[config.mk]
export PLATFORM = ihp-sg13g2
export DESIGN_NAME = fill_rect
export DESIGN_NICKNAME = d
export VERILOG_FILES = /design/src/rtl/fill_rect.sv
export SDC_FILE = /design/constraint.sdc
export NUM_CORES = 1
export LEC_CHECK = 0
export BUFFER_PORTS_ARGS = -buffer_cell sg13g2_buf_2
export CAP_MARGIN = 25
export CORE_ASPECT_RATIO = 0.75
export CORE_UTILIZATION = 53
export CTS_CLUSTER_DIAMETER = 50
export DETAILED_ROUTE_END_ITERATION = 12
export PLACE_DENSITY = 0.8
export SLEW_MARGIN = 20
export SYNTH_ARGS = -nofsm -noshare
export SYNTH_HDL_FRONTEND = slang
export SYNTH_SLANG_ARGS = --single-unit
[constraint.sdc]
create_clock -name clk -period 1.7 [get_ports clk]
set_input_delay 0.255 -clock clk [delete_from_list [all_inputs] [get_ports clk]]
set_output_delay 0.255 -clock clk [all_outputs]
set_load 0.05 [all_outputs]
[src/rtl/fill_rect.sv]
// Rectangle filler: walks an inclusive, screen-clipped rectangle in column-major
// order and emits one pixel write per accepted handshake.
module fill_rect #(
    parameter int unsigned H_RES    = 160,
    parameter int unsigned V_RES    = 120,
    parameter int unsigned X_W      = 8,
    parameter int unsigned Y_W      = 7,
    parameter int unsigned COLOUR_W = 3
) (
    input  logic                clk,
    input  logic                rst,
    input  logic                start,
    input  logic [1:0]          mode,
    input  logic [COLOUR_W-1:0] colour_in,
    input  logic [X_W-1:0]      x0,
    input  logic [X_W-1:0]      x1,
    input  logic [Y_W-1:0]      y0,
    input  logic [Y_W-1:0]      y1,
    input  logic                plot_ready,
    output logic                done,
    output logic [X_W-1:0]      vga_x,
    output logic [Y_W-1:0]      vga_y,
    output logic [COLOUR_W-1:0] vga_colour,
    output logic                vga_plot
);

    localparam int unsigned XY_W  = (X_W > Y_W) ? X_W : Y_W;
    localparam int unsigned EXT_W = (XY_W > COLOUR_W) ? XY_W : COLOUR_W;

    localparam logic [X_W-1:0] X_MAX = X_W'(H_RES - 1);
    localparam logic [Y_W-1:0] Y_MAX = Y_W'(V_RES - 1);

    typedef enum logic [1:0] {
        ST_IDLE  = 2'd0,
        ST_SETUP = 2'd1,
        ST_FILL  = 2'd2,
        ST_DONE  = 2'd3
    } state_t;

    state_t                r_state;
    state_t                w_state_nxt;

    logic [1:0]            r_mode;
    logic [COLOUR_W-1:0]   r_colour_in;
    logic [X_W-1:0]        r_x0;
    logic [X_W-1:0]        r_x1;
    logic [Y_W-1:0]        r_y0;
    logic [Y_W-1:0]        r_y1;

    logic [X_W-1:0]        r_x;
    logic [Y_W-1:0]        r_y;
    logic [COLOUR_W-1:0]   r_vga_colour;
    logic                  r_plot;
    logic                  r_done;

    logic [X_W-1:0]        w_x1_clip;
    logic [Y_W-1:0]        w_y1_clip;
    logic                  w_empty;
    logic [X_W-1:0]        w_x_nxt;
    logic [Y_W-1:0]        w_y_nxt;
    logic [COLOUR_W-1:0]   w_colour_nxt;

    // Pattern colour for a pixel; both coordinates are zero-extended before mixing.
    function automatic logic [COLOUR_W-1:0] pattern_colour(
        input logic [1:0]          m,
        input logic [COLOUR_W-1:0] c,
        input logic [X_W-1:0]      px,
        input logic [Y_W-1:0]      py
    );
        logic [EXT_W-1:0] xe;
        logic [EXT_W-1:0] ye;
        xe = EXT_W'(px);
        ye = EXT_W'(py);
        case (m)
            2'd0:    pattern_colour = c;
            2'd1:    pattern_colour = COLOUR_W'(xe);
            2'd2:    pattern_colour = COLOUR_W'(ye);
            default: pattern_colour = COLOUR_W'(xe ^ ye);
        endcase
    endfunction

    assign w_x1_clip    = (r_x1 > X_MAX) ? X_MAX : r_x1;
    assign w_y1_clip    = (r_y1 > Y_MAX) ? Y_MAX : r_y1;
    assign w_empty      = (r_x0 > w_x1_clip) || (r_y0 > w_y1_clip);
    assign w_colour_nxt = pattern_colour(r_mode, r_colour_in, w_x_nxt, w_y_nxt);

    // Next state and next scan position
    always_comb begin
        w_state_nxt = r_state;
        w_x_nxt     = r_x;
        w_y_nxt     = r_y;
        case (r_state)
            ST_IDLE: begin
                if (start) begin
                    w_state_nxt = ST_SETUP;
                end
            end
            ST_SETUP: begin
                if (w_empty) begin
                    w_state_nxt = ST_DONE;
                end else begin
                    w_state_nxt = ST_FILL;
                    w_x_nxt     = r_x0;
                    w_y_nxt     = r_y0;
                end
            end
            ST_FILL: begin
                if (plot_ready) begin
                    if (r_y != r_y1) begin
                        w_y_nxt = r_y + Y_W'(1);
                    end else if (r_x != r_x1) begin
                        w_y_nxt = r_y0;
                        w_x_nxt = r_x + X_W'(1);
                    end else begin
                        w_state_nxt = ST_DONE;
                    end
                end
            end
            ST_DONE: begin
                if (!start) begin
                    w_state_nxt = ST_IDLE;
                end
            end
            default: w_state_nxt = ST_IDLE;
        endcase
    end

    always_ff @(posedge clk) begin
        if (rst) begin
            r_state      <= ST_IDLE;
            r_mode       <= '0;
            r_colour_in  <= '0;
            r_x0         <= '0;
            r_x1         <= '0;
            r_y0         <= '0;
            r_y1         <= '0;
            r_x          <= '0;
            r_y          <= '0;
            r_vga_colour <= '0;
            r_plot       <= 1'b0;
            r_done       <= 1'b0;
        end else begin
            r_state <= w_state_nxt;
            r_x     <= w_x_nxt;
            r_y     <= w_y_nxt;
            r_plot  <= (w_state_nxt == ST_FILL);
            r_done  <= (w_state_nxt == ST_DONE);
            if (w_state_nxt == ST_FILL) begin
                r_vga_colour <= w_colour_nxt;
            end
            // Request parameters are captured once; later input changes are ignored
            if (r_state == ST_IDLE && start) begin
                r_mode      <= mode;
                r_colour_in <= colour_in;
                r_x0        <= x0;
                r_x1        <= x1;
                r_y0        <= y0;
                r_y1        <= y1;
            end
            if (r_state == ST_SETUP) begin
                r_x1 <= w_x1_clip;
                r_y1 <= w_y1_clip;
            end
        end
    end

    assign done       = r_done;
    assign vga_plot   = r_plot;
    assign vga_x      = r_x;
    assign vga_y      = r_y;
    assign vga_colour = r_vga_colour;

endmodule

==> flow_summary.rst, run 1 <==
.. list-table::
   :header-rows: 1

   * - Metric
     - Value
   * - Minimum setup slack among reg-to-reg paths
     - -170 ps
   * - Number of hold-repair buffers added at the cts stage
     - 0
   * - Post-layout min period
     - 1871 ps
   * - Final standard cell count with taps included and fillers excluded
     - just under 700
   * - Pins over their fanout limit
     - 1
   * - Capture point of the worst reg-to-reg path
     - vga_colour[2]
   * - Routed vias/inst
     - 5.976
   * - Largest net degree at the start of global routing
     - 17
   * - Leakage
     - 279.2 nW
   * - Violations in the final reports
     - max-fanout violations, negative setup slack
   * - Remaining Overflow, GRT
     - 0
   * - Design Power
     - between 4 and 5 mW
   * - Endpoint kind of the worst setup timing path
     - register
   * - Clock-pin slew on the worst setup and hold paths
     - approximately 30 ps
   * - Number of flip-flops and latches in the synthesized netlist
     - 57
   * - Clock sinks
     - 57
   * - Area growth from synthesis to final layout
     - 27.34%
   * - # Max-Cap Violations
     - 0
   * - Half-perimeter wire length after detailed placement
     - around 13000 microns
   * - Die Y
     - 133.3 microns
   * - # DRC
     - 0
   * - Worst Clk Skew
     - 4.360 ps
   * - Category of the critical setup timing path
     - register to register
   * - Share of final-layout standard cells stronger than drive strength 1
     - a little under a fifth
   * - Relative slew margins
     - 88.95%
   * - CP Launch Type
     - register
   * - Synth area leaders
     - sg13g2_dfrbpq_1 (41%), sg13g2_nand2_1 (7.8%), sg13g2_a21oi_1 (6.9%)
   * - Count of pins on the block boundary
     - 59
   * - Total number of vias
     - 4058
   * - Inserted tap cell count
     - 0
   * - Wire length of the first global-routing pass
     - ~26000 microns
   * - Net count of the finished layout
     - 705
   * - Status
     - finished with violations
   * - Antenna Nets Post-Route
     - 0
   * - Final Hold Viols
     - 0
   * - Sequential fraction of the synthesis area
     - 40.89%
   * - Final weighted congestion in routability-driven placement
     - 0.5114
   * - TritonRoute pass-1 iters
     - 5
   * - RSZ-0062 raised after global routing
     - true
   * - Cell class contributing the biggest share of worst-path delay
     - buffers and inverters
   * - Dominant combinational cell family by area after synthesis
     - simple AND/OR/NAND/NOR gates
   * - Basic-gate share of the synthesized area counting and, or, nand and nor cells
     - 27.50%
   * - Cell depth of the worst hold path
     - 2
   * - Count of routing violations after the opening detailed-route iteration
     - around 430
   * - Top FF cell, synth
     - sg13g2_dfrbpq_1
   * - Delay contributed by the slowest stage of the critical path
     - 200 ps
   * - Post-Synthesis Cell Area
     - between 6000 and 7000 sq um
   * - CTS tree
     - done
   * - Chain of cells forming the critical path
     - o21ai_1, buf_2, nand4_1, and3_1, o21ai_1, a22oi_1, buf_2, buf_4, buf_8, o21ai_1, buf_1, a21oi_2, nor4_2, nor4_2
   * - X dimension of the die
     - 166.1 microns
   * - Count of input and output buffers
     - 58
   * - FF-to-FF path depth
     - 14
   * - Total Neg Setup Slack
     - -1865 ps
   * - Reg-to-Reg Start
     - r_x1[5]
   * - Most used standard cell by instance count after synthesis
     - sg13g2_nand2_1
   * - Most instantiated cells after synthesis
     - sg13g2_nand2_1 (73), sg13g2_dfrbpq_1 (57), sg13g2_a21oi_1 (52)
   * - Slowest CP cell
     - sg13g2_dfrbpq_2
   * - Synthesized-area fraction occupied by xor and xnor cells
     - 4.251%
   * - Top-area cell type share of the netlist area
     - 40.89%
   * - Placed cells
     - 630
   * - Area of the multi-input gates
     - 3563 sq um
   * - Number of antenna violations at the first check in global routing
     - 0
   * - Setup-failing EPs final
     - 21
   * - PD cells
     - 491.1 nW/um^2
   * - Yosys top cell by area
     - sg13g2_dfrbpq_1
   * - WL/cell
     - roughly 24 microns
   * - Clock insertion delay at the later pin of the skew report
     - 330 ps
   * - Starting utilization of the core area
     - 55.35%
   * - Final hold slack
     - 82.73 ps
   * - Min-delay src
     - rst
   * - Number of distinct library cell variants in the gate-level netlist after synthesis
     - 34
   * - Worst slew pin tran
     - 277.0 ps
   * - Number of CTS-inserted buffers
     - 17
   * - Clock root cell
     - sg13g2_buf_4
   * - Overall fraction of global-route tracks in use
     - 10.15%
   * - Complex-gate fraction of the synthesized area
     - 18.78%
   * - Syn Area/Cell
     - 14.32 sq um
   * - Die area
     - 22140 sq um
   * - Floorplan row count
     - 25
   * - IR Drop Worst-Case VDD
     - 0.01441 V
   * - Count of fill cells added during filler insertion
     - 588
   * - Post-Syn Instances
     - around 480
   * - Final wirelength
     - ~16000 microns
   * - Critical path required time
     - 1910 ps
   * - Mux contribution to synthesized area
     - 0%
   * - Max Buffers Root-to-Sink
     - 2
   * - Final worst-path setup slack
     - -170.9 ps
   * - Total buffers and inverters traversed by the critical path
     - 5
   * - Period utilisation layout
     - 110.1%
   * - Type of the worst min-delay path
     - primary input to register
   * - Cell repeated most along the worst path
     - sg13g2_o21ai_1
   * - WP data arrival
     - 2080 ps
   * - Worst Hold Path EP
     - r_y0[1]
   * - Top fanout value on the critical path
     - 8
   * - Depth of the CTS H-tree
     - 4
   * - Achievable clock frequency
     - 0.5345 GHz
   * - Count of yosys warnings during synthesis
     - 1
   * - Number of antenna cells inserted
     - 0
   * - Number of global-route vias before repair
     - 3971
   * - Slew Viols, Final
     - 0
   * - Footprint of the flip-flops and latches
     - 2801 sq um
   * - Core area
     - 12340 sq um
==> what timing repair did <==
| action | in CTS | in global routing |
|---|---|---|
| pin swaps | 23 | 14 |
| endpoints found under the setup margin | 20 | 21 |
| gates resized for setup | 18 | 19 |
| setup buffers | 15 | 5 |
==> report_power, final <==
group,total [mW],switching [mW],internal [mW]
logic,0.995,0.572,0.423
clock network,1.21,0.432,0.773
registers,2.07,0.0877,1.98
==> kinds of logic after synthesis <==
family,count (synthesis)
AND/OR/NAND/NOR,208
AO/OA/AOI/OAI,127
buffers and inverters,64
flip-flops,57
XOR/XNOR,20
other,1
==> per-layer routing <==
metal,share of wire (%),vias up,wire length [microns],track usage (%)
Metal5,0.27,-,45,0
Metal4,7.1,8,1163,0.8874
Metal3,41,214,6833,15.03
Metal2,51,1814,8425,26.35
Metal1,-,2022,-,-
==> per-stage QoR <==
| stage | cell area, sq um | utilization [%] | worst slack [ps] |
|---|---|---|---|
| 2_1_floorplan | 7239 | - | 17.86 |
| 3_3_place_gp | 7898 | 64.01 | -63.92 |
| 3_5_place_dp | 7898 | 64.01 | -190.3 |
| 4_1_cts | 8582 | 69.56 | -33.44 |
| 5_1_grt | 8696 | 70.49 | -270.0 |
| 6_report | 8696 | 70.49 | -170.9 |
==> area by class of cell <==
type	count	share of cell area, %
clock buffer	25	5.174
clock inverter	7	0.4381
inverter	27	1.711
multi-input combinational	355	40.98
sequential	57	32.21
tie	57	4.757
timing repair buffer	151	14.73
==> worst max-delay path by stage <==
stage	from	endpoint	slack [ps]	depth (start not counted)
CTS	r_x1[6]	vga_plot	-30	12
detailed placement	r_x1[6]	vga_x[7]	-190	12
finish	r_x1[5]	vga_colour[2]	-170	14
global placement	r_x0[6]	vga_colour[2]	-60	11
global route	r_x1[6]	vga_colour[2]	-270	15
floorplan	vga_x[0]	vga_colour[2]	20	11
==> sequential cells by signal, summed over array words and instances, names as in the netlist <==
signal	flops
r_mode	2
done	1
r_x0	8
r_state	2
vga_x	8
vga_plot	1
r_x1	8
r_y0	7
r_y1	7
r_colour_in	3
vga_y	7
vga_colour	3
==> cell usage in the layout, fill, tap and decap left out, types with 8 or more instances in the layout <==
master / count
sg13g2_a21o_1: 8
sg13g2_a21oi_1: 48
sg13g2_a221oi_1: 15
sg13g2_a22oi_1: 11
sg13g2_and2_1: 9
sg13g2_buf_1: 84
sg13g2_buf_2: 71
sg13g2_buf_8: 19
sg13g2_dfrbpq_1: 52
sg13g2_inv_1: 33
sg13g2_nand2_1: 71
sg13g2_nand2b_1: 17
sg13g2_nand3_1: 10
sg13g2_nand4_1: 8
sg13g2_nor2_1: 26
sg13g2_nor2b_1: 12
sg13g2_nor3_1: 8
sg13g2_nor4_2: 11
sg13g2_o21ai_1: 41
sg13g2_tiehi: 57
sg13g2_xnor2_1: 12
sg13g2_xor2_1: 8
No activity file was read; power rests on OpenSTA's default activity.
==> run 2, diff against run 1 <==
ABC_AREA = 1   (was unset)
CORE_UTILIZATION = 52   (was 53)
PLACE_DENSITY = 0.79   (was 0.8)
SETUP_SLACK_MARGIN = 0.5   (was unset)
==> flow_summary.rst, run 2 <==
.. list-table::
   :header-rows: 1

   * - Metric
     - Value
   * - Inserted tap cell count
     - 0 (unchanged)
   * - Endpoint kind of the worst setup timing path
     - register (unchanged)
   * - Total number of vias
     - 3934 (was 4058)
   * - Worst slew pin tran
     - 208.2 ps (was 277.0 ps)
   * - Setup-failing EPs final
     - 16 (was 21)
   * - Clock root cell
     - sg13g2_buf_4 (unchanged)
   * - Count of fill cells added during filler insertion
     - 489 (was 588)
   * - Half-perimeter wire length after detailed placement
     - 11320 microns (was 12690 microns)
   * - Number of antenna violations at the first check in global routing
     - 0 (unchanged)
   * - Count of pins on the block boundary
     - 59 (unchanged)
   * - Final Hold Viols
     - 0 (unchanged)
   * - Critical path required time
     - 1900 ps (was 1910 ps)
   * - Clock sinks
     - 57 (unchanged)
   * - Max Buffers Root-to-Sink
     - 2 (unchanged)
   * - Wire length of the first global-routing pass
     - 24120 microns (was 25530 microns)
   * - Share of final-layout standard cells stronger than drive strength 1
     - 28.06% (was 18.11%)
   * - Core area
     - 11500 sq um (was 12340 sq um)
   * - Leading cell types in the layout, fill and taps excluded
     - sg13g2_buf_1 (83), sg13g2_buf_2 (74), sg13g2_tiehi (57) (was sg13g2_buf_1 (84), sg13g2_nand2_1 (71), sg13g2_buf_2 (71))
   * - Routed vias/inst
     - 5.660 (was 5.976)
   * - Total Neg Setup Slack
     - -1296 ps (was -1865 ps)
   * - Pins over their fanout limit
     - 1 (unchanged)
   * - Yosys top cell by area
     - sg13g2_dfrbpq_1 (unchanged)
   * - Floorplan row count
     - 24 (was 25)
   * - RSZ-0062 raised after global routing
     - true (unchanged)
   * - WL/cell
     - 23.47 microns (was 24.25 microns)
   * - Number of hold-repair buffers added at the cts stage
     - 0 (unchanged)
   * - Type of the worst min-delay path
     - primary input to register (unchanged)
   * - Dpl cell area
     - 7410 sq um (was 7898 sq um)
   * - Slew Viols, Final
     - 0 (unchanged)
   * - Starting utilization of the core area
     - 55.00% (was 55.35%)
   * - Violations in the final reports
     - max-fanout violations, negative setup slack (unchanged)
   * - Final wirelength
     - 16310 microns (was 16470 microns)
   * - Antenna Nets Post-Route
     - 0 (unchanged)
   * - Final standard cell count with taps included and fillers excluded
     - 695 (was 679)
   * - Depth of the CTS H-tree
     - 4 (unchanged)
   * - Top FF cell, synth
     - sg13g2_dfrbpq_1 (unchanged)
   * - Synth area leaders
     - sg13g2_dfrbpq_1 (44%), sg13g2_a21oi_1 (7.7%), sg13g2_nand2_1 (7.7%) (was sg13g2_dfrbpq_1 (41%), sg13g2_nand2_1 (7.8%), sg13g2_a21oi_1 (6.9%))
   * - Die area
     - 21180 sq um (was 22140 sq um)
   * - Number of global-route vias before repair
     - 3815 (was 3971)
   * - Most common cell after layout, fill and taps aside
     - sg13g2_buf_1 (unchanged)
   * - Post-layout min period
     - 1841 ps (was 1871 ps)
   * - Die Y
     - 130.5 microns (was 133.3 microns)
   * - Post-route standard cell area excluding fillers
     - 8769 sq um (was 8696 sq um)
   * - Top fanout value on the critical path
     - 6 (was 8)
   * - Metal2 layer wirelength in the final routing
     - 7599 microns (was 8425 microns)
   * - CP Launch Type
     - register (unchanged)
   * - Number of flip-flops and latches in the synthesized netlist
     - 57 (unchanged)
   * - Final worst-path setup slack
     - -141.5 ps (was -170.9 ps)
   * - Status
     - finished with violations (unchanged)
   * - Area growth from synthesis to final layout
     - 38.68% (was 27.34%)
   * - PD cells
     - 784.0 nW/um^2 (was 491.1 nW/um^2)
   * - Final core utilization
     - 76.28% (was 70.49%)
   * - Final hold slack
     - 83.99 ps (was 82.73 ps)
   * - Achievable clock frequency
     - 0.5430 GHz (was 0.5345 GHz)
   * - Final weighted congestion in routability-driven placement
     - 0.4965 (was 0.5114)
   * - TritonRoute pass-1 iters
     - 4 (was 5)
   * - Relative slew margins
     - 91.70% (was 88.95%)
   * - Most used standard cell by instance count after synthesis
     - sg13g2_nand2_1 (unchanged)
   * - X dimension of the die
     - 162.3 microns (was 166.1 microns)
   * - Post-Synthesis Cell Area
     - 6323 sq um (was 6829 sq um)
   * - Category of the critical setup timing path
     - register to register (unchanged)
   * - Placed cells
     - 593 (was 630)
   * - Count of yosys warnings during synthesis
     - 1 (unchanged)
   * - # DRC
     - 0 (unchanged)
   * - CTS tree
     - done (unchanged)
   * - Count of input and output buffers
     - 58 (unchanged)
   * - Most instantiated cells after synthesis
     - sg13g2_nand2_1 (67), sg13g2_dfrbpq_1 (57), sg13g2_nor2_1 (57) (was sg13g2_nand2_1 (73), sg13g2_dfrbpq_1 (57), sg13g2_a21oi_1 (52))
   * - Reg-to-Reg Start
     - r_y1[5] (was r_x1[5])
   * - Syn Area/Cell
     - 13.45 sq um (was 14.32 sq um)
   * - Clock-pin slew on the worst setup and hold paths
     - 40 ps (was 30 ps)
   * - Worst Setup SP
     - r_y1[5] (was r_x1[5])
   * - Net count of the finished layout
     - 721 (was 705)
   * - Count of routing violations after the opening detailed-route iteration
     - 223 (was 427)
   * - Total length of routed Metal4 wires
     - 1064 microns (was 1163 microns)
   * - Sequential fraction of the synthesis area
     - 44.17% (was 40.89%)
   * - Metal3 Wirelength
     - 7609 microns (was 6833 microns)
   * - Period utilisation layout
     - 108.3% (was 110.1%)
   * - Number of antenna cells inserted
     - 0 (unchanged)
   * - Leakage
     - 235.1 nW (was 279.2 nW)
   * - Worst Clk Skew
     - 4.119 ps (was 4.360 ps)
   * - Number of distinct library cell variants in the gate-level netlist after synthesis
     - 27 (was 34)
   * - IR Drop Worst-Case VDD
     - 0.01479 V (was 0.01441 V)
   * - Top-area cell type share of the netlist area
     - 44.17% (was 40.89%)
   * - Number of CTS-inserted buffers
     - 17 (unchanged)
   * - # Max-Cap Violations
     - 0 (unchanged)
   * - Remaining Overflow, GRT
     - 0 (unchanged)
   * - Clock insertion delay at the later pin of the skew report
     - 330 ps (about the same)
   * - Design Power
     - 6.875 mW (was 4.271 mW)
   * - Worst slack at placement
     - -29.60 ps (was -190.3 ps)
   * - WP data arrival
     - 2050 ps (was 2080 ps)
   * - Overall fraction of global-route tracks in use
     - 9.960% (was 10.15%)
   * - Post-Syn Instances
     - 470 (was 477)
   * - Largest net degree at the start of global routing
     - 17 (unchanged)
   * - Min-delay src
     - x0[5] (was rst)
run 2: area by class of cell:
class / instances / area (sq um) / share of cell area (%)
Timing Repair Buffer: 157 / 1430 / 16.30
Sequential cell: 57 / 2832 / 32.30
Clock inverter: 7 / 38.10 / 0.4345
Clock buffer: 25 / 450.0 / 5.131
Tie cell: 57 / 413.7 / 4.718
Inverter: 59 / 373.8 / 4.262
Multi-Input combinational cell: 333 / 3231 / 36.85
run 2: worst max-delay path, cell delays in order (launching register included):
cell and delay [ps]:
sg13g2_dfrbpq_2 200, sg13g2_inv_4 40, sg13g2_nor3_2 180, sg13g2_buf_1 120
sg13g2_buf_1 60, sg13g2_buf_1 60, sg13g2_buf_1 70, sg13g2_buf_1 70
sg13g2_buf_1 80, sg13g2_buf_1 80, sg13g2_buf_1 80, sg13g2_buf_1 70
sg13g2_buf_1 70, sg13g2_buf_1 60, sg13g2_buf_1 60, sg13g2_buf_1 60
sg13g2_buf_1 60, sg13g2_buf_2 70, sg13g2_buf_2 80, sg13g2_o21ai_1 70
sg13g2_a21oi_1 80
run 2: final timing paths:
| path | end | slack, ps | depth (start not counted) |
|---|---|---|---|
| worst min register to register | r_y1[6] | 310 | 2 |
| worst max register to register | r_y1[0] | -140 | 20 |
| worst min-delay path | r_x0[5] | 80 | 3 |
| worst max-delay path | r_y1[0] | -140 | 20 |
run 2: report_power, final:
group	switching (mW)	total, mW	internal [mW]
clock	0.432	1.20	0.773
combinational	1.72	2.87	1.15
sequential	0.347	2.80	2.45
total	2.50	6.87	4.37
run 2: kinds of logic after synthesis:
group           synth area share (%)
buf+inv                        8.121
xor+xnor                       4.362
other cells                   0.1148
simple gates                   25.37
flops                          44.17
compound gates                 17.87
run 2: timing repair:
action | 4_1_cts | 5_1_grt
setup buffers | 52 | 18
pin swaps | 16 | 22
setup endpoints to repair | 33 | 44
gates resized for setup | 23 | 45
run 2: layer usage:
layer / track usage, % / part of all wire, % / up-vias
Metal1: - / - / 1988
Metal2: 22.52 / 47 / 1750
Metal3: 17.62 / 47 / 194
Metal4: 0.1685 / 6.5 / 2
Metal5: 0 / 0.25 / -
==> run 3, diff against run 2 <==
BUFFER_PORTS_ARGS = unset   (was -buffer_cell sg13g2_buf_2)
CORE_UTILIZATION = 57   (was 52)
DONT_BUFFER_PORTS = 1   (was unset)
==> flow_summary.rst, run 3 (same netlist as run 2, synthesis figures left out) <==
.. list-table::
   :header-rows: 1

   * - Metric
     - Value
   * - Share of final-layout standard cells stronger than drive strength 1
     - 20.66% (was 28.06%)
   * - Final hold slack
     - 15.24 ps (was 83.99 ps)
   * - WL/cell
     - 25.53 microns (was 23.47 microns)
   * - Clock Power Share
     - 17.2% (was 17.5%)
   * - TritonRoute pass-1 iters
     - 4 (unchanged)
   * - Net count of the finished layout
     - 660 (was 721)
   * - WP data arrival
     - 1960 ps (was 2050 ps)
   * - Internal power summed over all cells
     - 4.544 mW (was 4.373 mW)
   * - Count of fill cells added during filler insertion
     - 420 (was 489)
   * - Number of global-route vias before repair
     - 3581 (was 3815)
   * - Remaining Overflow, GRT
     - 0 (unchanged)
   * - Count of input and output buffers
     - 0 (was 58)
   * - Top fanout value on the critical path
     - 6 (unchanged)
   * - IR Drop Worst-Case VDD
     - 0.01240 V (was 0.01479 V)
   * - Depth of the CTS H-tree
     - 4 (unchanged)
   * - Floorplan row count
     - 23 (was 24)
   * - Endpoint kind of the worst setup timing path
     - register (unchanged)
   * - Number of antenna violations at the first check in global routing
     - 0 (unchanged)
   * - Placed cells
     - 546 (was 593)
   * - PD cells
     - 845.9 nW/um^2 (was 784.0 nW/um^2)
   * - Clock-pin slew on the worst setup and hold paths
     - 30 ps (was 40 ps)
   * - Number of CTS-inserted buffers
     - 17 (unchanged)
   * - Clock root cell
     - sg13g2_buf_4 (unchanged)
   * - Leading cell types in the layout, fill and taps excluded
     - sg13g2_buf_1 (76), sg13g2_tiehi (57), sg13g2_inv_1 (55) (was sg13g2_buf_1 (83), sg13g2_buf_2 (74), sg13g2_tiehi (57))
   * - Status
     - finished with violations (unchanged)
   * - Total number of vias
     - 3768 (was 3934)
   * - Wire length of the first global-routing pass
     - 23540 microns (was 24120 microns)
   * - Overall fraction of global-route tracks in use
     - 10.79% (was 9.960%)
   * - RSZ-0062 raised after global routing
     - true (unchanged)
   * - Sw Share
     - 35.67% (was 36.39%)
   * - Core area
     - 10520 sq um (was 11500 sq um)
   * - Clock sinks
     - 57 (unchanged)
   * - Switching power total
     - 2.520 mW (was 2.502 mW)
   * - Final wirelength
     - 16180 microns (was 16310 microns)
   * - Final Hold Viols
     - 0 (unchanged)
   * - Largest net degree at the start of global routing
     - 28 (was 17)
   * - Violations in the final reports
     - max-fanout violations, negative setup slack (unchanged)
   * - Pins over their fanout limit
     - 1 (unchanged)
   * - Number of antenna cells inserted
     - 0 (unchanged)
   * - Post-layout min period
     - 1755 ps (was 1841 ps)
   * - Leakage
     - 201.0 nW (was 235.1 nW)
   * - Category of the critical setup timing path
     - register to register (unchanged)
   * - CTS tree
     - done (unchanged)
   * - Final weighted congestion in routability-driven placement
     - 0.5048 (was 0.4965)
   * - Half-perimeter wire length after detailed placement
     - 11480 microns (was 11320 microns)
   * - Worst slew pin tran
     - 326.4 ps (was 208.2 ps)
   * - Setup-failing EPs final
     - 10 (was 16)
   * - Achievable clock frequency
     - 0.5699 GHz (was 0.5430 GHz)
   * - Routed vias/inst
     - 5.943 (was 5.660)
   * - Slew Viols, Final
     - 0 (unchanged)
   * - Logic pwr share
     - 42.9% (was 41.8%)
   * - X dimension of the die
     - 156.6 microns (was 162.3 microns)
   * - Count of routing violations after the opening detailed-route iteration
     - 258 (was 223)
   * - Final standard cell count with taps included and fillers excluded
     - 634 (was 695)
   * - Die Y
     - 126.2 microns (was 130.5 microns)
   * - Die area
     - 19770 sq um (was 21180 sq um)
   * - Fraction of power consumed by sequential logic
     - 39.9% (was 40.7%)
   * - Critical path required time
     - 1910 ps (was 1900 ps)
   * - Period utilisation layout
     - 103.2% (was 108.3%)
   * - Antenna Nets Post-Route
     - 0 (unchanged)
   * - Area growth from synthesis to final layout
     - 32.05% (was 38.68%)
   * - Most common cell after layout, fill and taps aside
     - sg13g2_buf_1 (unchanged)
   * - CP Launch Type
     - register (unchanged)
   * - Final worst-path setup slack
     - -54.78 ps (was -141.5 ps)
   * - Count of pins on the block boundary
     - 59 (unchanged)
   * - Max Buffers Root-to-Sink
     - 2 (unchanged)
   * - Total Neg Setup Slack
     - -283.0 ps (was -1296 ps)
   * - Inserted tap cell count
     - 0 (unchanged)
   * - Starting utilization of the core area
     - 60.13% (was 55.00%)
   * - Clock insertion delay at the later pin of the skew report
     - 340 ps (was 330 ps)
   * - Type of the worst min-delay path
     - primary input to register (unchanged)
   * - # DRC
     - 0 (unchanged)
   * - Final core utilization
     - 79.40% (was 76.28%)
   * - Relative slew margins
     - 86.98% (was 91.70%)
   * - Worst Clk Skew
     - 6.395 ps (was 4.119 ps)
   * - # Max-Cap Violations
     - 0 (unchanged)
## run 3: cell count changes in the layout (fill, tap and decap cells not counted), moves of 5 or more
cell            previous run  this run
sg13g2_nand2_2            27        22
sg13g2_buf_1              83        76
sg13g2_a21oi_2            10         5
sg13g2_a21oi_1            45        50
sg13g2_nand2_1            46        51
sg13g2_buf_2              74        12
## run 3: worst paths after layout
check / slack, ps / cells after the start / to / start
setup reg to reg: -50 / 14 / vga_colour[1] / r_y1[5]
hold reg to reg: 320 / 2 / r_y1[6] / r_y1[6]
setup / recovery: -50 / 14 / vga_colour[1] / r_y1[5]
hold / removal: 20 / 2 / r_y0[6] / y0[6]
## run 3: area by class of cell
| type | count | area (sq um) | area share (%) |
|---|---|---|---|
| Inverter | 59 | 366.5 | 4.389 |
| Tie cell | 57 | 413.7 | 4.954 |
| Multi-Input combinational cell | 333 | 3190 | 38.20 |
| Clock buffer | 25 | 450.0 | 5.389 |
| Timing Repair Buffer | 96 | 1058 | 12.67 |
| Sequential cell | 57 | 2834 | 33.94 |
| Clock inverter | 7 | 38.10 | 0.4563 |
## run 3: power by group through the flow
stage          Sequential, mW  Clock [mW]  Combinational [mW]
2_1_floorplan            2.83           0                1.44
3_3_place_gp             2.82           0                1.91
3_5_place_dp             2.83           0                2.00
4_1_cts                  2.81        1.22                2.34
5_1_grt                  2.86        1.29                3.28
6_report                 2.82        1.21                3.03
## run 3: repair_timing
action                                  CTS  global route
endpoints found under the setup margin   39            51
gates resized for setup                  22            58
pin swaps                                14            17
setup buffers                            27            22
hold buffers                              1             2
hold endpoints to repair                 27             2
gates cloned                              0             0
## run 3: per-stage QoR
| step | instance area (sq um) | setup slack [ps] | power [mW] |
|---|---|---|---|
| 4_1_cts | 7773 | 12.14 | 6.373 |
| 3_3_place_gp | 6962 | 92.53 | 4.731 |
| 3_5_place_dp | 6962 | -85.72 | 4.828 |
| 5_1_grt | 8350 | -176.6 | 7.435 |
| 6_report | 8350 | -54.78 | 7.064 |
| 2_1_floorplan | 6869 | 228.0 | 4.270 |
## run 3: per-layer routing
layer	global-route usage [%]	vias to the layer above	routed length, microns
Metal3	19.77	174	7809
Metal5	0	-	65
Metal4	0.1614	5	880
Metal2	23.55	1728	7428
Metal1	-	1861	-
## run 3: worst max-delay path, cell delays in order, from the launching register on
cell and delay, ps:
sg13g2_dfrbpq_2 210, sg13g2_inv_4 40, sg13g2_nor3_2 190, sg13g2_nor2_2 90, sg13g2_nor2_2 60, sg13g2_nor2_1 50, sg13g2_o21ai_1 60, sg13g2_nand2_2 70
sg13g2_a21oi_2 130, sg13g2_nand2_2 120, sg13g2_nand2_2 60, sg13g2_nand3_1 170, sg13g2_nor2_2 180, sg13g2_o21ai_1 110, sg13g2_a21oi_1 100
